The PDK used here is IHP SG13G2 with a modified .lib file: the timing, capacitance and power values were changed, while the .lef, .gds and wire RC files are unchanged. All results below are for the modified .lib, and differ from what the original PDK gives.

$ cat src/rtl/atomic_counter_bank_pkg.sv
// Shared FSM state type and counter add helper for atomic_counter_bank.
package atomic_counter_bank_pkg;

  localparam int MAX_W = 64;

  typedef enum logic {
    IDLE = 1'b0,
    SEND = 1'b1
  } state_t;

  // Adds inc to cnt inside a w-bit field (w <= MAX_W); clamps to all-ones or wraps on overflow.
  function automatic logic [MAX_W-1:0] acc_add(
    input logic [MAX_W-1:0] cnt,
    input logic [MAX_W-1:0] inc,
    input int unsigned      w,
    input logic             sat
  );
    logic [MAX_W:0] sum;
    logic [MAX_W:0] lim;
    sum = {1'b0, cnt} + {1'b0, inc};
    lim = (MAX_W+1)'(1) << w;
    if (sum < lim)
      acc_add = sum[MAX_W-1:0];
    else if (sat)
      acc_add = MAX_W'(lim - 1'b1);
    else
      acc_add = MAX_W'(sum - lim);
  endfunction

endpackage

$ cat src/rtl/acb_counter.sv
// One event counter channel: clear beats trig; trig adds 1 or FAST_INC, wrapping or saturating.
// Updates every clk edge, no backpressure.
module acb_counter
  import atomic_counter_bank_pkg::*;
#(
  parameter int              COUNT_W  = 64,
  parameter longint unsigned FAST_INC = 1000000
) (
  input  logic               clk,
  input  logic               reset,
  input  logic               i_trig,
  input  logic               i_fast,
  input  logic               i_clr,
  input  logic               i_sat_mode,
  output logic [COUNT_W-1:0] o_cnt
);

  logic [COUNT_W-1:0] r_cnt;
  logic [MAX_W-1:0]   w_inc;

  assign w_inc = i_fast ? MAX_W'(FAST_INC) : MAX_W'(1);

  always_ff @(posedge clk or posedge reset) begin
    if (reset)
      r_cnt <= '0;
    else if (i_clr)
      r_cnt <= '0;
    else if (i_trig)
      r_cnt <= COUNT_W'(acc_add(MAX_W'(r_cnt), w_inc, COUNT_W, i_sat_mode));
  end

  assign o_cnt = r_cnt;

endmodule

$ cat src/rtl/atomic_counter_bank.sv
// Bank of NUM_CH event counters read over a DATA_W bus as a coherent LSB-first burst of BEATS beats.
// First beat one cycle after req_i is sampled; no stalls, req_i ignored while busy_o.
module atomic_counter_bank
  import atomic_counter_bank_pkg::*;
#(
  parameter int              NUM_CH   = 4,
  parameter int              COUNT_W  = 64,
  parameter int              DATA_W   = 32,
  parameter longint unsigned FAST_INC = 1000000,
  localparam int             BEATS    = COUNT_W / DATA_W,
  localparam int             SEL_W    = (NUM_CH > 1) ? $clog2(NUM_CH) : 1
) (
  input  logic              clk,
  input  logic              reset,
  input  logic [NUM_CH-1:0] trig_i,
  input  logic [NUM_CH-1:0] fast_i,
  input  logic [NUM_CH-1:0] clr_i,
  input  logic              sat_mode_i,
  input  logic              req_i,
  input  logic [SEL_W-1:0]  ch_sel_i,
  output logic              ack_o,
  output logic [DATA_W-1:0] data_o,
  output logic              last_o,
  output logic              busy_o
);

  localparam int IDX_W = (BEATS > 1) ? $clog2(BEATS) : 1;

  logic [COUNT_W-1:0] w_cnt [NUM_CH];
  logic [COUNT_W-1:0] w_sel_cnt;
  logic [DATA_W-1:0]  w_beat;

  state_t             r_state;
  logic [IDX_W-1:0]   r_idx;
  logic [COUNT_W-1:0] r_snap;
  logic               r_ack;
  logic               r_last;
  logic               r_busy;

  for (genvar g = 0; g < NUM_CH; g++) begin : g_ch
    acb_counter #(
      .COUNT_W  (COUNT_W),
      .FAST_INC (FAST_INC)
    ) u_cnt (
      .clk        (clk),
      .reset      (reset),
      .i_trig     (trig_i[g]),
      .i_fast     (fast_i[g]),
      .i_clr      (clr_i[g]),
      .i_sat_mode (sat_mode_i),
      .o_cnt      (w_cnt[g])
    );
  end

  // Out-of-range selects fall through to zero.
  always_comb begin
    w_sel_cnt = '0;
    for (int i = 0; i < NUM_CH; i++)
      if (32'(ch_sel_i) == i) w_sel_cnt = w_cnt[i];
  end

  always_comb begin
    w_beat = '0;
    for (int b = 0; b < BEATS; b++)
      if (32'(r_idx) == b) w_beat = r_snap[b*DATA_W +: DATA_W];
  end

  // The snapshot takes the registered counter value, so a same-cycle clear or increment is not seen.
  always_ff @(posedge clk or posedge reset) begin
    if (reset) begin
      r_state <= IDLE;
      r_idx   <= '0;
      r_snap  <= '0;
      r_ack   <= 1'b0;
      r_last  <= 1'b0;
      r_busy  <= 1'b0;
    end else begin
      case (r_state)
        IDLE: begin
          if (req_i) begin
            r_state <= SEND;
            r_idx   <= '0;
            r_snap  <= w_sel_cnt;
            r_ack   <= 1'b1;
            r_busy  <= 1'b1;
            r_last  <= (BEATS == 1);
          end
        end
        SEND: begin
          if (r_last) begin
            r_state <= IDLE;
            r_idx   <= '0;
            r_ack   <= 1'b0;
            r_busy  <= 1'b0;
            r_last  <= 1'b0;
          end else begin
            r_idx  <= r_idx + 1'b1;
            r_last <= (32'(r_idx) + 2 == BEATS);
          end
        end
        default: r_state <= IDLE;
      endcase
    end
  end

  assign ack_o  = r_ack;
  assign last_o = r_last;
  assign busy_o = r_busy;
  assign data_o = r_ack ? w_beat : '0;

endmodule

$ cat config.mk
export PLATFORM = ihp-sg13g2
export DESIGN_NAME = atomic_counter_bank
export DESIGN_NICKNAME = d
export VERILOG_FILES = /design/src/rtl/atomic_counter_bank_pkg.sv /design/src/rtl/acb_counter.sv /design/src/rtl/atomic_counter_bank.sv
export SDC_FILE = /design/constraint.sdc
export NUM_CORES = 1
export LEC_CHECK = 0
export BUFFER_PORTS_ARGS = -buffer_cell sg13g2_buf_2
export CAP_MARGIN = 25
export CORE_ASPECT_RATIO = 1.5
export CORE_MARGIN = 35
export CORE_UTILIZATION = 39
export CTS_CLUSTER_DIAMETER = 60
export DETAILED_ROUTE_END_ITERATION = 8
export LIB_FILES = /design/modified/sg13g2_stdcell_typ_1p20V_25C.lib
export PLACE_DENSITY = 0.62
export SLEW_MARGIN = 20
export SYNTH_ARGS = -nofsm -noshare
export SYNTH_HDL_FRONTEND = slang
export SYNTH_SLANG_ARGS = --single-unit
$ cat constraint.sdc
create_clock -name clk -period 5.2 [get_ports clk]
set_input_delay 0.26 -clock clk [delete_from_list [all_inputs] [get_ports clk]]
set_output_delay 0.26 -clock clk [all_outputs]
set_load 0.05 [all_outputs]
$ cat ihp-sg13g2_excerpts/config.mk
# From ihp-sg13g2/config.mk (excerpt)
# A value set with ?= is a default, which the design's own settings replace.
export DONT_USE_CELLS += \
sg13g2_lgcp_1 \
sg13g2_sighold \
sg13g2_slgcp_1 \
sg13g2_dfrbp_2
export MIN_ROUTING_LAYER    ?= Metal2
export MAX_ROUTING_LAYER    ?= Metal5
$ cat ihp-sg13g2_excerpts/tech.lef
# From ihp-sg13g2/lef/sg13g2_tech.lef (excerpt)
LAYER Metal1
  TYPE ROUTING ;
  DIRECTION HORIZONTAL ;
  PITCH 0.42 ;
  WIDTH 0.16 ;
END Metal1
LAYER Metal2
  TYPE ROUTING ;
  DIRECTION VERTICAL ;
  PITCH 0.48 ;
  WIDTH 0.20 ;
END Metal2
LAYER Metal3
  TYPE ROUTING ;
  DIRECTION HORIZONTAL ;
  PITCH 0.42 ;
  WIDTH 0.20 ;
END Metal3
LAYER Metal4
  TYPE ROUTING ;
  DIRECTION VERTICAL ;
  PITCH 0.48 ;
  WIDTH 0.20 ;
END Metal4
LAYER Metal5
  TYPE ROUTING ;
  DIRECTION HORIZONTAL ;
  PITCH 0.42 ;
  WIDTH 0.20 ;
END Metal5
# From ihp-sg13g2/lef/sg13g2_stdcell.lef (excerpt)
SITE CoreSite
  CLASS CORE ;
  SIZE 0.48 BY 3.78 ;
END CoreSite
$ cat ihp-sg13g2_excerpts/setRC.tcl
# From ihp-sg13g2/setRC.tcl (excerpt)
# kohm/um and pF/um, for estimates until the routed wires are extracted.
set_layer_rc -layer Metal2 -resistance 2.53519E-03 -capacitance 1.69121E-04
set_layer_rc -layer Metal3 -resistance 1.54329E-03 -capacitance 1.82832E-04
set_layer_rc -layer Metal4 -resistance 6.31424E-04 -capacitance 1.66454E-04
set_layer_rc -layer Metal5 -resistance 6.84051E-04 -capacitance 8.57431E-05
set_wire_rc -signal -resistance 2.07259E-03 -capacitance 1.73072E-04
set_wire_rc -clock -resistance 2.48603E-03 -capacitance 1.44812E-04
$ cat ihp-sg13g2_excerpts/modified/cells.lib
/* modified .lib: these are not the original PDK's values */
/* An excerpt, not the whole library; the values are the modified ones that the flow read. Cells:
   for some kinds of gate, the type with the most total area after synthesis of run 1. Some cells of
   the worst setup path after layout of run 1 are included. Some of that path's arcs have their
   delay table, with only the index points near the path's slews and loads. The other tables are
   samples, cut to their first index points. Other cells, attributes and tables are omitted. */
/* /design/modified/sg13g2_stdcell_typ_1p20V_25C.lib (modified) */
library (sg13g2_stdcell_typ_1p20V_25C) {
  delay_model : table_lookup;
  capacitive_load_unit (1,pf);
  leakage_power_unit : "1pW";
  time_unit : "1ns";
  voltage_unit : "1V";
  nom_voltage : 1.2;
  power_lut_template (POWER_7x7ds1) {
    variable_1 : input_transition_time;
    variable_2 : total_output_net_capacitance;
  }
  lu_table_template (TIMING_DELAY_7x7ds1) {
    variable_1 : input_net_transition;
    variable_2 : total_output_net_capacitance;
  }
  power_lut_template (passive_POWER_7x1ds1) {
    variable_1 : input_transition_time;
  }
  cell (sg13g2_a21oi_1) {
    area : 9.072;
    cell_leakage_power : 97.3055;
    pin (Y) {
      direction : "output";
      function : "!((A1*A2)+B1)";
      timing () {
        related_pin : "A1";
        timing_sense : negative_unate;
        timing_type : combinational;
        cell_rise (TIMING_DELAY_7x7ds1) {
          index_1 ("0.0186, 0.0966");
          index_2 ("0.001, 0.0234");
          values ( \
            "0.0379973, 0.144749", \
            "0.0588447, 0.171041" \
          );
        }
      }
    }
    pin (A1) {
      direction : "input";
      capacitance : 0.00415921;
      rise_capacitance : 0.00412057;
      fall_capacitance : 0.00419785;
    }
    pin (A2) {
      direction : "input";
      capacitance : 0.0042083;
      rise_capacitance : 0.00427223;
      fall_capacitance : 0.00414436;
    }
    pin (B1) {
      direction : "input";
      capacitance : 0.00397204;
      rise_capacitance : 0.00406934;
      fall_capacitance : 0.00387475;
    }
  }
  cell (sg13g2_and2_1) {
    area : 9.072;
    cell_leakage_power : 104.584;
    pin (X) {
      direction : "output";
      function : "(A*B)";
    }
    pin (A) {
      direction : "input";
      capacitance : 0.00254256;
      rise_capacitance : 0.00254437;
      fall_capacitance : 0.00254074;
    }
    pin (B) {
      direction : "input";
      capacitance : 0.00253612;
      rise_capacitance : 0.0025895;
      fall_capacitance : 0.00248274;
    }
  }
  cell (sg13g2_and4_1) {
    area : 14.5152;
    pin (X) {
      direction : "output";
      function : "(A*B*C*D)";
      timing () {
        related_pin : "D";
        timing_sense : positive_unate;
        timing_type : combinational;
        cell_fall (TIMING_DELAY_7x7ds1) {
          index_1 ("0.174, 0.3294");
          index_2 ("0.0234, 0.039, 0.0648");
          values ( \
            "0.264862, 0.310789, 0.385551", \
            "0.322525, 0.368535, 0.443147" \
          );
        }
      }
    }
    pin (A) {
      direction : "input";
      capacitance : 0.00236977;
      rise_capacitance : 0.0023564;
      fall_capacitance : 0.00238314;
    }
    pin (B) {
      direction : "input";
      capacitance : 0.00249579;
      rise_capacitance : 0.00253026;
      fall_capacitance : 0.00246131;
    }
    pin (C) {
      direction : "input";
      capacitance : 0.00249119;
      rise_capacitance : 0.00253497;
      fall_capacitance : 0.00244741;
    }
    pin (D) {
      direction : "input";
      capacitance : 0.00249915;
      rise_capacitance : 0.00255237;
      fall_capacitance : 0.00244592;
    }
  }
  cell (sg13g2_buf_1) {
    area : 7.2576;
    cell_leakage_power : 54.0553;
    pin (X) {
      direction : "output";
      function : "A";
      timing () {
        related_pin : "A";
        timing_sense : positive_unate;
        timing_type : combinational;
        cell_fall (TIMING_DELAY_7x7ds1) {
          index_1 ("0.0966, 0.174");
          index_2 ("0.039, 0.0648");
          values ( \
            "0.184168, 0.243906", \
            "0.206463, 0.26636" \
          );
        }
      }
      internal_power () {
        related_pin : "A";
        rise_power (POWER_7x7ds1) {
          index_1 ("0.0186, 0.0966, 0.174");
          index_2 ("0.001, 0.0234");
          values ( \
            "0.00600014, 0.00643064", \
            "0.0057152, 0.00606807", \
            "0.00575509, 0.00601395" \
          );
        }
      }
    }
    pin (A) {
      direction : "input";
      capacitance : 0.0024671;
      rise_capacitance : 0.00249908;
      fall_capacitance : 0.00243511;
    }
  }
  cell (sg13g2_dfrbpq_1) {
    area : 48.9888;
    cell_leakage_power : 270.573;
    pin (Q) {
      direction : "output";
      function : "IQ";
      timing () {
        related_pin : "CLK";
        timing_sense : non_unate;
        timing_type : rising_edge;
        cell_rise (TIMING_DELAY_7x7ds1) {
          index_1 ("0.0186, 0.0966, 0.174");
          index_2 ("0.039, 0.0648, 0.108");
          values ( \
            "0.201303, 0.255924, 0.346776", \
            "0.230382, 0.284731, 0.375643", \
            "0.24979, 0.304131, 0.395015" \
          );
        }
      }
    }
    pin (CLK) {
      direction : "input";
      capacitance : 0.00360058;
      rise_capacitance : 0.00386016;
      fall_capacitance : 0.00329775;
      internal_power () {
        rise_power (passive_POWER_7x1ds1) {
          index_1 ("0.0186, 0.0966, 0.174");
          values ( \
            "0.00905838, 0.00874161, 0.00876326" \
          );
        }
      }
    }
    pin (D) {
      direction : "input";
      capacitance : 0.00184551;
      rise_capacitance : 0.00183239;
      fall_capacitance : 0.00185864;
    }
    pin (RESET_B) {
      direction : "input";
      capacitance : 0.00661266;
      rise_capacitance : 0.00662557;
      fall_capacitance : 0.00660189;
    }
    ff (IQ,IQN) {
      clear : "RESET_B'";
      clocked_on : "CLK";
      next_state : "D";
    }
  }
  cell (sg13g2_inv_1) {
    area : 5.4432;
    cell_leakage_power : 50.4026;
    pin (Y) {
      direction : "output";
      function : "!(A)";
      timing () {
        related_pin : "A";
        timing_sense : negative_unate;
        timing_type : combinational;
        cell_rise (TIMING_DELAY_7x7ds1) {
          index_1 ("0.0186, 0.0966");
          index_2 ("0.001, 0.0234, 0.039");
          values ( \
            "0.0156292, 0.0645216, 0.0973841", \
            "0.0302734, 0.096808, 0.13098" \
          );
        }
      }
    }
    pin (A) {
      direction : "input";
      capacitance : 0.00418648;
      rise_capacitance : 0.00426203;
      fall_capacitance : 0.00411094;
    }
  }
  cell (sg13g2_mux4_1) {
    area : 38.1024;
    cell_leakage_power : 283.635;
    pin (X) {
      direction : "output";
      function : "(A0*(!S0*!S1))+(A1*(S0*!S1))+(A2*(!S0*S1))+(A3*(S0*S1))";
      timing () {
        related_pin : "A0";
        timing_sense : positive_unate;
        timing_type : combinational;
        cell_rise (TIMING_DELAY_7x7ds1) {
          index_1 ("0.0186, 0.0966");
          index_2 ("0.001, 0.0234, 0.039");
          values ( \
            "0.126494, 0.199801, 0.241171", \
            "0.15681, 0.230242, 0.271627" \
          );
        }
      }
      internal_power () {
        related_pin : "S1";
        rise_power (POWER_7x7ds1) {
          index_1 ("0.0186, 0.0966, 0.174");
          index_2 ("0.001, 0.0234");
          values ( \
            "0.00468498, 0.00487347", \
            "0.00486982, 0.00509813", \
            "0.00504115, 0.00521383" \
          );
        }
      }
    }
    pin (A0) {
      direction : "input";
      capacitance : 0.00381189;
      rise_capacitance : 0.00387146;
      fall_capacitance : 0.00375232;
    }
    pin (A1) {
      direction : "input";
      capacitance : 0.00378084;
      rise_capacitance : 0.00383675;
      fall_capacitance : 0.00372495;
    }
    pin (A2) {
      direction : "input";
      capacitance : 0.00381004;
      rise_capacitance : 0.00386724;
      fall_capacitance : 0.00375284;
    }
    pin (A3) {
      direction : "input";
      capacitance : 0.00389465;
      rise_capacitance : 0.00395024;
      fall_capacitance : 0.00383904;
    }
    pin (S0) {
      direction : "input";
      capacitance : 0.0113008;
      rise_capacitance : 0.013468;
      fall_capacitance : 0.00913365;
    }
    pin (S1) {
      direction : "input";
      capacitance : 0.00687473;
      rise_capacitance : 0.00695042;
      fall_capacitance : 0.00679904;
    }
  }
  cell (sg13g2_nand2_1) {
    area : 7.2576;
    pin (Y) {
      direction : "output";
      function : "!(A*B)";
      timing () {
        related_pin : "B";
        timing_sense : negative_unate;
        timing_type : combinational;
        cell_fall (TIMING_DELAY_7x7ds1) {
          index_1 ("0.6408, 1.263, 2.5074");
          index_2 ("0.0234, 0.039");
          values ( \
            "0.304384, 0.391573", \
            "0.413987, 0.52864", \
            "0.564316, 0.726419" \
          );
        }
      }
    }
    pin (A) {
      direction : "input";
      capacitance : 0.00430004;
      rise_capacitance : 0.00436218;
      fall_capacitance : 0.00423789;
    }
    pin (B) {
      direction : "input";
      capacitance : 0.0044374;
      rise_capacitance : 0.00461308;
      fall_capacitance : 0.0042617;
    }
  }
  cell (sg13g2_nand3_1) {
    area : 9.072;
    cell_leakage_power : 41.8487;
    pin (Y) {
      direction : "output";
      function : "!(A*B*C)";
    }
    pin (A) {
      direction : "input";
      capacitance : 0.00429086;
      rise_capacitance : 0.00434445;
      fall_capacitance : 0.00423726;
    }
    pin (B) {
      direction : "input";
      capacitance : 0.00448414;
      rise_capacitance : 0.00464122;
      fall_capacitance : 0.00432706;
    }
    pin (C) {
      direction : "input";
      capacitance : 0.00443896;
      rise_capacitance : 0.00461937;
      fall_capacitance : 0.00425855;
    }
  }
  cell (sg13g2_nor3_1) {
    area : 9.072;
    cell_leakage_power : 41.837;
    pin (Y) {
      direction : "output";
      function : "!(A+B+C)";
    }
    pin (A) {
      direction : "input";
      capacitance : 0.0033723;
      rise_capacitance : 0.00332655;
      fall_capacitance : 0.00341804;
    }
    pin (B) {
      direction : "input";
      capacitance : 0.00338493;
      rise_capacitance : 0.00337417;
      fall_capacitance : 0.00339571;
    }
    pin (C) {
      direction : "input";
      capacitance : 0.00324661;
      rise_capacitance : 0.00333332;
      fall_capacitance : 0.0031599;
    }
  }
  cell (sg13g2_nor4_1) {
    area : 10.8864;
    pin (Y) {
      direction : "output";
      function : "!(A+B+C+D)";
      timing () {
        related_pin : "A";
        timing_sense : negative_unate;
        timing_type : combinational;
        cell_rise (TIMING_DELAY_7x7ds1) {
          index_1 ("0.0186, 0.0966, 0.174");
          index_2 ("0.039, 0.0648");
          values ( \
            "0.628227, 0.964318", \
            "0.657681, 0.994509", \
            "0.679518, 1.01648" \
          );
        }
      }
    }
    pin (A) {
      direction : "input";
      capacitance : 0.00334516;
      rise_capacitance : 0.00330669;
      fall_capacitance : 0.00338362;
    }
    pin (B) {
      direction : "input";
      capacitance : 0.00336336;
      rise_capacitance : 0.00335313;
      fall_capacitance : 0.00337357;
    }
    pin (C) {
      direction : "input";
      capacitance : 0.00332901;
      rise_capacitance : 0.00334451;
      fall_capacitance : 0.0033135;
    }
    pin (D) {
      direction : "input";
      capacitance : 0.0031725;
      rise_capacitance : 0.0032754;
      fall_capacitance : 0.00306962;
    }
  }
  cell (sg13g2_o21ai_1) {
    area : 9.072;
    cell_leakage_power : 73.4512;
    pin (Y) {
      direction : "output";
      function : "!((A1+A2)*B1)";
      timing () {
        related_pin : "A1";
        timing_sense : negative_unate;
        timing_type : combinational;
        cell_rise (TIMING_DELAY_7x7ds1) {
          index_1 ("0.0186, 0.0966");
          index_2 ("0.001, 0.0234");
          values ( \
            "0.0895676, 0.29966", \
            "0.127767, 0.343083" \
          );
        }
      }
    }
    pin (A1) {
      direction : "input";
      capacitance : 0.00370871;
      rise_capacitance : 0.0038106;
      fall_capacitance : 0.00360681;
    }
    pin (A2) {
      direction : "input";
      capacitance : 0.00367466;
      rise_capacitance : 0.00388029;
      fall_capacitance : 0.00346903;
    }
    pin (B1) {
      direction : "input";
      capacitance : 0.00353059;
      rise_capacitance : 0.00362958;
      fall_capacitance : 0.0034316;
    }
  }
  cell (sg13g2_or2_1) {
    area : 9.072;
    cell_leakage_power : 102.257;
    pin (X) {
      direction : "output";
      function : "(A+B)";
    }
    pin (A) {
      direction : "input";
      capacitance : 0.00288844;
      rise_capacitance : 0.00287738;
      fall_capacitance : 0.00289948;
    }
    pin (B) {
      direction : "input";
      capacitance : 0.00268763;
      rise_capacitance : 0.00274828;
      fall_capacitance : 0.00262697;
    }
  }
  cell (sg13g2_or3_1) {
    area : 12.7008;
    pin (X) {
      direction : "output";
      function : "(A+B+C)";
      timing () {
        related_pin : "B";
        timing_sense : positive_unate;
        timing_type : combinational;
        cell_fall (TIMING_DELAY_7x7ds1) {
          index_1 ("0.174, 0.3294");
          index_2 ("0.001, 0.0234");
          values ( \
            "0.134648, 0.193045", \
            "0.158951, 0.219876" \
          );
        }
      }
    }
    pin (A) {
      direction : "input";
      capacitance : 0.00303525;
      rise_capacitance : 0.00304763;
      fall_capacitance : 0.00302288;
    }
    pin (B) {
      direction : "input";
      capacitance : 0.00295733;
      rise_capacitance : 0.00300032;
      fall_capacitance : 0.00291433;
    }
    pin (C) {
      direction : "input";
      capacitance : 0.0028116;
      rise_capacitance : 0.00292429;
      fall_capacitance : 0.00269893;
    }
  }
  cell (sg13g2_xnor2_1) {
    area : 14.5152;
    cell_leakage_power : 165.552;
    pin (Y) {
      direction : "output";
      function : "!(A^B)";
      timing () {
        related_pin : "A";
        timing_sense : non_unate;
        timing_type : combinational;
        cell_rise (TIMING_DELAY_7x7ds1) {
          index_1 ("0.0186, 0.0966");
          index_2 ("0.001, 0.0234");
          values ( \
            "0.042429, 0.145404", \
            "0.0639115, 0.170495" \
          );
        }
      }
    }
    pin (A) {
      direction : "input";
      capacitance : 0.00612775;
      rise_capacitance : 0.00616393;
      fall_capacitance : 0.00609157;
    }
    pin (B) {
      direction : "input";
      capacitance : 0.00554626;
      rise_capacitance : 0.00556947;
      fall_capacitance : 0.00552304;
    }
  }
}
Results with the modified .lib:
---- After elaboration in Yosys (flattened, before gate mapping) ----
Index checks and enable logic that the tools add are counted.
operators by class
  add/subtract/negate cells ............... 10
  order comparisons ....................... 4
  equal/unequal tests ..................... 6
  muxes and demuxes ....................... 37
  bitwise logic cells ..................... 1
  reduce and logical (&&, ||, !) cells .... 7
operators with widths
  cell                                                   number
  two-way mux 64 bit                                     20
  adder 64 x 20 -> 65 bit                                4
  less-than comparator 65 bit, second input constant     4
  subtractor 64 x 1 -> 64 bit, second input constant     4
  two-way mux 20 bit                                     4
  two-way mux 32 bit                                     2
  case mux 1 bit (2 select lines)                        4
  nonzero test 2 bit                                     4
  two-way mux 1 bit                                      7
  equality test 2 bit, second input constant             2
  AND reduction 2 bit                                    2
  adder 1 x 2 -> 3 bit, second input constant            1
  equality test 3 x 2 -> 1 bit, second input constant    1
  equality test 2 x 1 -> 1 bit, second input constant    1
  zero test 2 bit                                        1
  inequality test 2 x 1 -> 1 bit, second input constant  1
  inequality test 2 bit, second input constant           1
  adder 1 bit, second input constant                     1
  inverter 1 bit                                         1
storage, ports and cells
  register bits after elaboration ......... 324
  output and inout port bits .............. 35
  logic and storage cells ................. 74

---- Longest topological paths before layout ----
Gate-level depths: netlist of run 1.
  depth in word-level cells ............... 7
  depth in mapped cells ................... 13
  gate-level depth less buffers ........... 7

---- Modules after synthesis ----
From an unflattened synthesis of run 1, not the netlist that was laid out.
second synthesis, totals
  cells, all modules ...................... 2530
  area total of the unflattened synthesis .. 40294.6 um2
modules (own cells, without submodules)
  module               times used  cells each  area an instance (um2)
  acb_counter          4           558         7930.4
  atomic_counter_bank  1           298         8573.0

---- Least setup slack after synthesis of run 1 ----
No wires, ideal clock.
  kind .................................... in2reg
  start ................................... input port fast_i[2]
  end ..................................... register g_ch[2].u_cnt.r_cnt[63]
  library setup time ...................... 0.091 ns
  arrival time ............................ 1.799 ns
  setup slack ............................. 3.310 ns
  cell stages on the path ................. 12
  path buffers ............................ 5
  path through ............................ buf_8 > nand3b_1 > buf_2 > or4_1 > buf_2 > a221oi_1 > a21oi_2 > buf_8 > buf_4 > nor4_1 > mux2_1 > and2_1
between the ends
  word-level cells in the longest chain between the ends .. 7
  elaborated cells between the ends (all ways) .. 8
  those cells by class .................... 2 x add/sub; 1 x order compare; 5 x mux
RTL lines
  element                      RTL line                       RTL
  start, declared              atomic_counter_bank.sv:16      input logic [NUM_CH-1:0] fast_i,
  two-way mux 20 bit (*)       acb_counter.sv:21              assign w_inc = i_fast ? MAX_W'(FAST_INC) : MAX_W'(1);
  adder 64 x 20 -> 65 bit (*)  atomic_counter_bank_pkg.sv:20  sum = {1'b0, cnt} + {1'b0, inc};
  subtractor 64 x 1 -> 64 bit  atomic_counter_bank_pkg.sv:27  acc_add = MAX_W'(sum - lim);
  two-way mux 64 bit           atomic_counter_bank_pkg.sv:24  else if (sat)
  two-way mux 64 bit (*)       atomic_counter_bank_pkg.sv:22  if (sum < lim)
  two-way mux 64 bit (*)       acb_counter.sv:28              else if (i_trig)
  two-way mux 64 bit (*)       acb_counter.sv:26              else if (i_clr)
  end signal, assigned         acb_counter.sv:29              r_cnt <= COUNT_W'(acc_add(MAX_W'(r_cnt), w_inc, COUNT_W, i_sat_mode));
  end, declared                acb_counter.sv:18              logic [COUNT_W-1:0] r_cnt;
Every way passes the cells marked *; elsewhere a longest branch is shown, timed or not. The select of a mux whose other input is x is not followed.
A chain may end at the register's enable or synchronous reset.

---- Worst setup path after layout of run 1 ----
  start ................................... register g_ch[2].u_cnt.r_cnt[36]
  end ..................................... register g_ch[2].u_cnt.r_cnt[48]
between the ends
  word-level cells in the longest chain between the ends .. 6
  elaborated cells between the ends (all ways) .. 7
  those cells by class .................... 2 x add/sub; 1 x order compare; 4 x mux
RTL lines
  element                      RTL line
  adder 64 x 20 -> 65 bit (*)  atomic_counter_bank_pkg.sv:20
  subtractor 64 x 1 -> 64 bit  atomic_counter_bank_pkg.sv:27
  two-way mux 64 bit           atomic_counter_bank_pkg.sv:24
  two-way mux 64 bit (*)       atomic_counter_bank_pkg.sv:22
  two-way mux 64 bit (*)       acb_counter.sv:28
  two-way mux 64 bit (*)       acb_counter.sv:26
Marks and branches as above.

---- Use of the excerpt's cells after synthesis of run 1 ----
cells by type
  library cell                   number  area of all instances (um2)
  dfrbpq_1                       323     15823.4
  mux4_1                         64      2438.6
  buf_1                          223     1618.4
  a21oi_1                        166     1506.0
  nor3_1                         154     1397.1
  o21ai_1                        134     1215.6
  and2_1                         129     1170.3
  and4_1                         74      1074.1
  nand3_1                        80      725.8
  nand2_1                        97      704.0
  inv_1                          110     598.8
  nor4_1                         24      261.3
  or2_1                          19      172.4
  xnor2_1                        8       116.1
  or3_1                          8       101.6
  types not in the excerpt (20)  705     8805.1
  all cells                      2318    37728.4

---- Slew, load and delay along the final worst setup path of run 1 ----
Extracted parasitics: loads include the wires, and delays are computed at the effective capacitance, not at the whole load.
launch
  kind .................................... reg2reg
  clock arrival at the launching flip-flop .. 0.3006 ns
arcs
  library cell  pins    edge in and out  wire delay to the input (ns)  input transition (ns)  fanout  output load (pF)  cell delay (ns)  arrival at the output (ns)
  dfrbpq_1      CLK->Q  rise->rise       0.0000                        0.0292                 8       0.0515            0.2308           0.5314
  nand3_1       B->Y    rise->fall       0.0012                        0.1619                 5       0.0396            0.3234           0.8560
  or3_1         B->X    fall->fall       0.0004                        0.3169                 3       0.0161            0.1978           1.0542
  nor4_1        A->Y    fall->rise       0.0002                        0.0602                 7       0.0446            0.7158           1.7702
  nand2_1       B->Y    rise->fall       0.0007                        0.8613                 5       0.0310            0.3903           2.1613
  and4_1        D->X    fall->fall       0.0006                        0.2798                 5       0.0280            0.3174           2.4793
  buf_1         A->X    fall->fall       0.0004                        0.1256                 7       0.0438            0.2030           2.6827
  and3_1        B->X    fall->fall       0.0009                        0.1463                 1       0.0052            0.1667           2.8503
  nor3_1        B->Y    fall->rise       0.0000                        0.0393                 1       0.0036            0.1120           2.9623
at the end point
  arrival time ............................ 2.9623 ns
  required time ........................... 5.3944 ns
  setup slack ............................. 2.4321 ns

Results with the modified .lib:
==> metrics.md, run 1 <==
| Metric | Value |
|---|---|
| Biggest area consumer among synthesized cells | `dfrbpq_1` |
| Crit path DAT | `2.96 ns` |
| GR Overflow Total | `0` |
| Initial DRC count | `1688` |
| Core Box Area | `0.09580 mm^2` |
| CTS root buf | `buf_16` |
| Min Hold Slack | `0.1420 ns` |
| Hpwl dp | `73380 um` |
| Critical Path Start Type | `flip-flop` |
| Worst hold path class | `in2reg` |
| Setup crit end | `g_ch[2].u_cnt.o_cnt[48]` |
| Final setup margin | `2.432 ns` |
| Tap cell count | `0` |
| Warnings from Yosys | `1` |
| VDD IR max | `3.923 mV` |
| Synth top cells by count | `323 x dfrbpq_1, 223 x buf_1, 166 x a21oi_1` |
| TritonCTS clock tree | `done` |
| Non-Filler Instances | `2254` |
| Largest net degree at the start of global routing | `9` |
| Tmin final | `2.768 ns` |
| Cells after Synth | `2318` |
| Final Max Tran Viols | `0` |
| Net switching power | `1.343 mW` |
| Largest cells by area after synthesis | `dfrbpq_1 42%, mux4_1 6.5%, mux2_1 5.3%` |
| Peak Freq | `361.3 MHz` |
| Dpl ws | `2.481 ns` |
| Sequential area share after synthesis | `41.94%` |
| Antenna cells | `0` |
| Hold Buf Count CTS | `0` |
| Row count | `100` |
| Vias/cell | `7.935` |
| Top FF cell, synth | `dfrbpq_1` |
| Vias in the first global route | `16690` |
| Router iterations before antenna repair | `5` |
| Area after DPL | `0.03624 mm^2` |
| Max_cap viols | `0` |
| Capturing point of the worst reg2reg path | `g_ch[2].u_cnt.o_cnt[48]` |
| CTS sink cnt | `323` |
| P_int | `4.740 mW` |
| Max-fanout violation count | `0` |
| Outcome | `finished clean` |
| DR DRC count | `0` |
| First-pass GRT wire length | `131900 um` |
| Element type at the critical path end | `flip-flop` |
| Io pins | `53` |
| Post-cts sizing count | `0` |
| Aggregate global-route resource usage | `7.949%` |
| Unique masters post-synth | `35` |
| Fin nets | `2262` |
| CTS Buf Count | `51` |
| Reg2Reg Depth | `8` |
| Setup crit start | `g_ch[2].u_cnt.o_cnt[36]` |
| Switching portion of total power | `22.07%` |
| Most frequent cell after synthesis | `dfrbpq_1` |
| Setup CP Type | `reg2reg` |
| Fin crit share | `53.23%` |
| Clk Latency, worst-skew pair | `0.31 ns` |
| Gpl congestion | `0.5016` |
| Post-synth top area share | `41.94%` |
| Layout Area Growth over Synthesis | `3.102%` |
| Hold Startpoint | `req_i` |
| Avg WL per Cell | `40.21 um` |
| WL final | `90640 um` |
| Post-route ant nets | `0` |
| Mapped Area | `0.03773 mm^2` |
| RSZ-0062 raised after global routing | `false` |
| Critical path data required time | `5.39 ns` |
| DR vias | `17890` |
| Initial cell density of the core | `39.38%` |
| Setup TNS | `0 ns` |
| Share of layout cells above drive strength 1 | `6.699%` |
| Synth Area per Inst | `16.28 um^2` |
| Final hold violation count | `0` |
| Worst-path fanout max | `8` |
| Die Ht | `450.9 um` |
| Finished Cell Area | `0.03890 mm^2` |
| H-Tree Depth | `3` |
| Power Total | `6.085 mW` |
| Initial antenna violation count | `0` |
| Placed cells | `2191` |
| CTS Buffer Depth | `3` |
| Comb power frac | `9.3%` |
| Final setup viols | `0` |
| Clk_skew | `0.009465 ns` |
| R2R setup slack | `2.43 ns` |
| PortBufs | `52` |
| Power Density | `156.4 mW/mm^2` |
| Leak Pwr | `2728 nW` |
| Number of synthesized register bits | `323` |
| Post-CTS setup buffer count | `0` |
| Rel. slew slack | `63.86%` |
| Worst slew pin tran | `0.9061 ns` |
| Die width | `324.0 um` |
| Final core utilization | `40.60%` |
| Die area | `0.1461 mm^2` |
| Worst r2r src | `g_ch[2].u_cnt.o_cnt[36]` |
| CTS clk-pin slew, worst paths | `0.03 ns` |
| Clk network pwr share | `43.0%` |
| Synth Net Count | `2336` |
| Reg power frac | `47.6%` |
## registers in the layout (all words and copies together), names as in the netlist
name,cells
r_idx,1
busy_o,1
g_ch.u_cnt.o_cnt,256
r_state,1
r_snap,64
## cells by family after synthesis
family / after synthesis / synth area share [%]
multiplexers: 175 / 11.80
AO/OA/AOI/OAI: 406 / 11.17
buffers and inverters: 485 / 10.57
flip-flops: 323 / 41.94
XOR/XNOR: 13 / 0.5001
AND/OR/NAND/NOR: 916 / 24.03
## worst max-delay path, stage by stage, from the launching register on
cell and delay [ns]:
dfrbpq_1 0.23, nand3_1 0.32, or3_1 0.20, nor4_1 0.72, nand2_1 0.39, and4_1 0.32, buf_1 0.20, and3_1 0.17
nor3_1 0.11
## power by group through the flow
stage / Combinational (mW) / Clock, mW / Sequential (mW)
2_1_floorplan: 0.456 / 0 / 2.91
3_3_place_gp: 0.560 / 0 / 2.92
3_5_place_dp: 0.568 / 0 / 2.92
4_1_cts: 0.570 / 2.62 / 2.90
5_1_grt: 0.612 / 2.71 / 2.91
6_report: 0.568 / 2.62 / 2.90
## worst min path at each step
stage / to / slack [ns] / cells after the start
5_1_grt: r_idx / 0.09 / 2
2_1_floorplan: busy_o / 0.22 / 1
4_1_cts: r_idx / 0.09 / 2
6_report: r_idx / 0.14 / 2
3_3_place_gp: busy_o / 0.23 / 1
3_5_place_dp: busy_o / 0.25 / 1
## layout by cell type, fill, tap and decap left out, types with 74 or more instances in the layout
| master | n |
|---|---|
| dfrbpq_1 | 323 |
| buf_1 | 194 |
| a21oi_1 | 166 |
| nor3_1 | 154 |
| o21ai_1 | 134 |
| and2_1 | 129 |
| nor2_1 | 125 |
| mux2_1 | 111 |
| inv_1 | 109 |
| nand2_1 | 97 |
| a221oi_1 | 85 |
| nand3_1 | 80 |
| and4_1 | 74 |
## final cells by class
cell class	instances	area [um^2]
inverters	110	600.6
multi-input cells	1510	17920
fillers	5795	56900
repair buffers	248	1898
clock buffers	60	2629
clock inverters	3	29.03
flip-flops and latches	323	15820
## metal layers
| metal | global-route usage [%] | wire, um | part of all wire, % |
|---|---|---|---|
| Metal4 | 0.6594 | 7157 | 7.9 |
| Metal2 | 21.01 | 46900 | 52 |
| Metal5 | 0 | 61 | 0.067 |
| Metal3 | 11.12 | 36520 | 40 |
Power figures use the tool's default switching activity.
==> run 2, diff against run 1 <==
==> constraint.sdc (replaced) <==
create_clock -name clk -period 2.24 [get_ports clk]
set_input_delay 0.112 -clock clk [delete_from_list [all_inputs] [get_ports clk]]
set_output_delay 0.112 -clock clk [all_outputs]
set_load 0.05 [all_outputs]
Results with the modified .lib:
==> metrics.md, run 2 (synthesized netlist as in run 1, its figures left out) <==
| Metric | Value |
|---|---|
| Outcome | `finished clean` |
| Leak Pwr | `2690 nW` |
| Fin nets | `2368` |
| Commonest non-fill, non-tap cell in the layout | `dfrbpq_1` |
| Largest register FFs | `256` |
| Worst slew pin tran | `0.5405 ns` |
| Metal2 GRT Util | `20.94%` |
| Non-Filler Instances | `2358` |
| Die width | `324.0 um` |
| RSZ-0062 raised after global routing | `false` |
| CTS sink cnt | `323` |
| First-pass GRT wire length | `133500 um` |
| Reg2Reg Depth | `8` |
| Tap cell count | `0` |
| VDD IR max | `11.18 mV` |
| Peak Freq | `470.4 MHz` |
| CTS clk-pin slew, worst paths | `0.03 ns` |
| DR vias | `18140` |
| Clk Latency, worst-skew pair | `0.31 ns` |
| WL final | `91450 um` |
| Hpwl dp | `74350 um` |
| Initial DRC count | `1496` |
| Row count | `100` |
| Rel. slew slack | `78.44%` |
| Setup CP Type | `reg2reg` |
| Most Crowded Layer GR | `Metal2` |
| Io pins | `53` |
| Final setup viols | `0` |
| Gpl congestion | `0.4944` |
| Die area | `0.1461 mm^2` |
| Fin crit share | `94.91%` |
| Avg WL per Cell | `38.78 um` |
| Share of layout cells above drive strength 1 | `7.973%` |
| Power Density | `356.2 mW/mm^2` |
| Min Hold Slack | `0.09511 ns` |
| GR Layer Usage Metal3 | `11.32%` |
| TritonCTS clock tree | `done` |
| CTS root buf | `buf_16` |
| Max-fanout violation count | `0` |
| Clk_skew | `0.007209 ns` |
| Antenna cells | `0` |
| CTS Buffer Depth | `3` |
| CTS Buf Count | `51` |
| Max_cap viols | `0` |
| Largest net degree at the start of global routing | `9` |
| GRT Metal4 Usage | `0.9070%` |
| Critical path data required time | `2.44 ns` |
| Crit path DAT | `2.32 ns` |
| Aggregate global-route resource usage | `8.046%` |
| Router iterations before antenna repair | `5` |
| Most frequent cells in the layout | `323 x dfrbpq_1, 260 x buf_1, 166 x a21oi_1, 154 x nor3_1, 134 x o21ai_1` |
| Placed cells | `2287` |
| Die Ht | `450.9 um` |
| Vias/cell | `7.691` |
| Worst-path fanout max | `7` |
| Hold Path Depth | `3` |
| Element type at the critical path end | `flip-flop` |
| Layout Area Growth over Synthesis | `5.785%` |
| Final hold violation count | `0` |
| Vias in the first global route | `16760` |
| PortBufs | `52` |
| Setup TNS | `0 ns` |
| Tmin final | `2.126 ns` |
| Initial antenna violation count | `0` |
| Final Max Tran Viols | `0` |
| GR Overflow Total | `0` |
| Worst hold path class | `in2reg` |
| DR DRC count | `0` |
| Filler cells | `5722` |
| H-Tree Depth | `3` |
| Initial cell density of the core | `39.38%` |
| Critical Path Start Type | `flip-flop` |
| Post-route ant nets | `0` |
| Core Box Area | `0.09580 mm^2` |
## run 2: layout make-up
| class | instances | area, um^2 | share of cell area [%] |
|---|---|---|---|
| multi-input cells | 1510 | 17920 | 44.90 |
| flip-flops and latches | 323 | 15820 | 39.65 |
| repair buffers | 354 | 2883 | 7.224 |
| clock buffers | 60 | 2669 | 6.687 |
| inverters | 110 | 604.2 | 1.514 |
| clock inverters | 1 | 10.89 | 0.02728 |
## run 2: final timing paths
| check | startpoint | end | slack (ns) |
|---|---|---|---|
| min reg2reg | r_state | busy_o | 0.24 |
| min in group asynchronous | reset | g_ch[1].u_cnt.o_cnt[8] | 0.21 |
| min | fast_i[2] | g_ch[2].u_cnt.o_cnt[0] | 0.1 |
| max reg2reg | g_ch[3].u_cnt.o_cnt[21] | g_ch[3].u_cnt.o_cnt[55] | 0.11 |
| max in group asynchronous | reset | r_snap[0] | 1.34 |
| max | g_ch[3].u_cnt.o_cnt[21] | g_ch[3].u_cnt.o_cnt[55] | 0.11 |
## run 2: what timing repair did
| action | 4_1_cts | 5_1_grt |
|---|---|---|
| setup buffers | 0 | 8 |
| endpoints found under the setup margin | 0 | 30 |
| gates resized for setup | 0 | 1 |
| hold buffers | 1 | 1 |
| hold endpoints to repair | 1 | 2 |
## run 2: metal layers
layer | wire length (um) | up-vias
Metal1 | - | 8593
Metal2 | 46790 | 8644
Metal3 | 36870 | 889
Metal4 | 7702 | 10
Metal5 | 85 | -
## run 2: metrics by stage
step / util (%) / cell area [um^2] / worst slack [ns] / total power, mW
2_1_floorplan: - / 37730 / 0.4770 / 7.778
3_3_place_gp: 38.75 / 37120 / 0.05354 / 8.119
3_5_place_dp: 38.75 / 37120 / 0.05752 / 8.147
4_1_cts: 41.56 / 39820 / 0.03336 / 14.24
5_1_grt: 41.66 / 39910 / 0.001580 / 14.57
6_report: 41.66 / 39910 / 0.1141 / 14.21
## run 2: worst max-delay path, cell delays in order (launching register included)
cell	delay [ns]
dfrbpq_1	0.19
nand3_1	0.17
nor3_1	0.35
nand4_1	0.22
buf_1	0.16
buf_1	0.20
nand3b_1	0.38
and4_1	0.25
nor3_1	0.09
## run 2: power breakdown
group / total, mW / internal [mW] / switching [mW]
logic: 1.35 / 0.516 / 0.837
clock network: 6.13 / 4.01 / 2.12
registers: 6.73 / 6.58 / 0.158
==> run 3, diff against run 2 <==
--- a/config.mk
+++ b/config.mk
@@ -17,4 +17,5 @@
 export SLEW_MARGIN = 20
 export SYNTH_ARGS = -nofsm -noshare
 export SYNTH_HDL_FRONTEND = slang
+export SYNTH_HIERARCHICAL = 1
 export SYNTH_SLANG_ARGS = --single-unit
Results with the modified .lib:
==> metrics.md, run 3 <==
| Metric | Value |
|---|---|
| Row count | `103` |
| Area after DPL | `0.04103 mm^2` |
| Tmin final | `2.058 ns` |
| Tap cell count | `0` |
| Antenna cells | `0` |
| Worst-path fanout max | `8` |
| Die Ht | `463.7 um` |
| Synth top cells by count | `323 x dfrbpq_1, 197 x inv_1, 162 x o21ai_1` |
| PortBufs | `52` |
| Most frequent cell after synthesis | `dfrbpq_1` |
| Peak Freq | `486.0 MHz` |
| Worst slew pin tran | `0.4915 ns` |
| Max-fanout violation count | `0` |
| Core Box Area | `0.1020 mm^2` |
| Filler cells | `6186` |
| Largest net degree at the start of global routing | `9` |
| Setup CP Type | `reg2reg` |
| Largest register FFs | `256` |
| Post-synth top area share | `39.27%` |
| Most frequent cells in the layout | `332 x buf_1, 323 x dfrbpq_1, 197 x inv_1, 162 x o21ai_1` |
| Initial cell density of the core | `39.49%` |
| Top FF cell, synth | `dfrbpq_1` |
| VDD IR max | `7.808 mV` |
| Gpl congestion | `0.5292` |
| Crit path DAT | `2.25 ns` |
| Critical path cell sequence | `and4_1 > nand4_1 > nor4_1 > and2_1 > buf_8 > nor2_1 > buf_1 > a221oi_1` |
| Post-CTS setup buffer count | `0` |
| Router iterations before antenna repair | `5` |
| DR DRC count | `0` |
| Aggregate global-route resource usage | `9.449%` |
| CTS Buffer Depth | `3` |
| Biggest area consumer among synthesized cells | `dfrbpq_1` |
| Largest cells by area after synthesis | `dfrbpq_1 39%, mux4_1 6.1%, a221oi_1 5.2%` |
| First-pass GRT wire length | `167200 um` |
| Power Total | `14.54 mW` |
| Worst hold path class | `in2reg` |
| Final Max Tran Viols | `0` |
| Die area | `0.1542 mm^2` |
| CTS Buf Count | `52` |
| Multi-input gate area | `0.02057 mm^2` |
| Critical Path Start Type | `flip-flop` |
| Share of layout cells above drive strength 1 | `7.576%` |
| Critical path data required time | `2.43 ns` |
| Die width | `332.5 um` |
| Rel. slew slack | `80.40%` |
| Finished Cell Area | `0.04383 mm^2` |
| Vias/cell | `8.097` |
| Clk Latency, worst-skew pair | `0.31 ns` |
| Commonest non-fill, non-tap cell in the layout | `buf_1` |
| Vias in the first global route | `20860` |
| Leak Pwr | `2785 nW` |
| Post-route ant nets | `0` |
| R2R setup slack | `0.18 ns` |
| RSZ-0062 raised after global routing | `false` |
| Power Density | `331.6 mW/mm^2` |
| WL final | `115500 um` |
| DR vias | `22550` |
| Fin crit share | `91.86%` |
| Slowest stage delay, CP | `0.35 ns` |
| Unique masters post-synth | `38` |
| Hpwl dp | `94300 um` |
| Final setup viols | `0` |
| Seq. cell area | `0.01582 mm^2` |
| Synth Net Count | `2548` |
| Initial DRC count | `2295` |
| Synth Area per Inst | `15.93 um^2` |
| Cells after Synth | `2530` |
| Io pins | `53` |
| Mapped Area | `0.04030 mm^2` |
| Final hold violation count | `0` |
| H-Tree Depth | `3` |
| Avg WL per Cell | `41.48 um` |
| Fin nets | `2789` |
| GR Overflow Total | `0` |
| Max_cap viols | `0` |
| CTS clk-pin slew, worst paths | `0.03 ns` |
| Worst path slowest cell | `and4_1` |
| TritonCTS clock tree | `done` |
| Clk_skew | `0.01129 ns` |
| Outcome | `finished clean` |
| CTS root buf | `buf_16` |
| Sequential area share after synthesis | `39.27%` |
| Setup TNS | `0 ns` |
| Number of synthesized register bits | `323` |
| Warnings from Yosys | `7` |
| Layout Area Growth over Synthesis | `8.780%` |
| Initial antenna violation count | `0` |
| Element type at the critical path end | `flip-flop` |
| CTS sink cnt | `323` |
==> run 3: cell count changes in the layout (fill, tap and decap cells not counted), moves of 34 or more <==
cell / delta
a221oi_1: +59
nor4_1: +48
inv_1: +88
nand4_1: +51
a21oi_1: -34
buf_1: +72
nand3_1: +64
==> run 3: cell type report <==
class	instances	share of cell area (%)
clock buffers	64	6.221
inverters	197	2.446
clock inverters	4	0.06623
repair buffers	441	8.241
flip-flops and latches	323	36.10
multi-input cells	1756	46.93
==> run 3: report_power, final <==
part           internal, mW  switching [mW]
Sequential             6.58           0.171
Clock                  4.08            2.18
Combinational         0.556           0.970
Total                  11.2            3.32
==> run 3: path summary, 6_finish.rpt <==
kind,startpoint,end,depth (start not counted)
min in group asynchronous,reset,g_ch[3].u_cnt/o_cnt[46],2
worst max register to register,g_ch[0].u_cnt/o_cnt[26],g_ch[0].u_cnt/o_cnt[25],8
worst min register to register,r_snap[26],r_snap[26],1
worst min-delay path,trig_i[1],g_ch[1].u_cnt/o_cnt[42],3
worst max-delay path,g_ch[0].u_cnt/o_cnt[26],g_ch[0].u_cnt/o_cnt[25],8
max in group asynchronous,reset,g_ch[2].u_cnt/o_cnt[15],4
==> run 3: per-stage QoR <==
stage,setup slack (ns),util (%),hold slack [ns],cells
final,0.1824,42.96,0.08266,2785
after global routing,0.05856,42.96,0.01672,2785
after CTS,0.2116,42.96,0.01579,2785
after detailed placement,0.1862,40.21,0.2446,2714
after global placement,0.2385,40.21,0.2354,2714
after floorplan,0.5374,-,0.2027,2530
==> run 3: cell families (layout without fill, tap and decap cells) <==
| kind of cell | Yosys count | count (layout) | share of synthesized area, % |
|---|---|---|---|
| multiplexers | 168 | 168 | 10.73 |
| flip-flops | 323 | 323 | 39.27 |
| XOR/XNOR | 4 | 4 | 0.1441 |
| AND/OR/NAND/NOR | 1074 | 1074 | 26.24 |
| buffers and inverters | 451 | 706 | 9.686 |
| AO/OA/AOI/OAI | 510 | 510 | 13.93 |
==> run 3: critical path: cells and delay by family (launching register included) <==
kind | cells | cell delay [ns]
flip-flops | 1 | 0.21
AND/OR/NAND/NOR | 5 | 1.20
AO/OA/AOI/OAI | 1 | 0.18
buffers and inverters | 2 | 0.36
==> run 3: what timing repair did <==
item                                   CTS  global route
endpoints found under the hold margin    3             0
resized for setup                        0             0
hold buffers                             3             0
==> run 3: layer usage <==
metal   wire length (um)  part of all wire (%)  GRT usage, %
Metal2             57940                    50         25.31
Metal3             42580                    37         12.15
Metal4             14890                    13         1.864
Metal5               111                 0.096             0
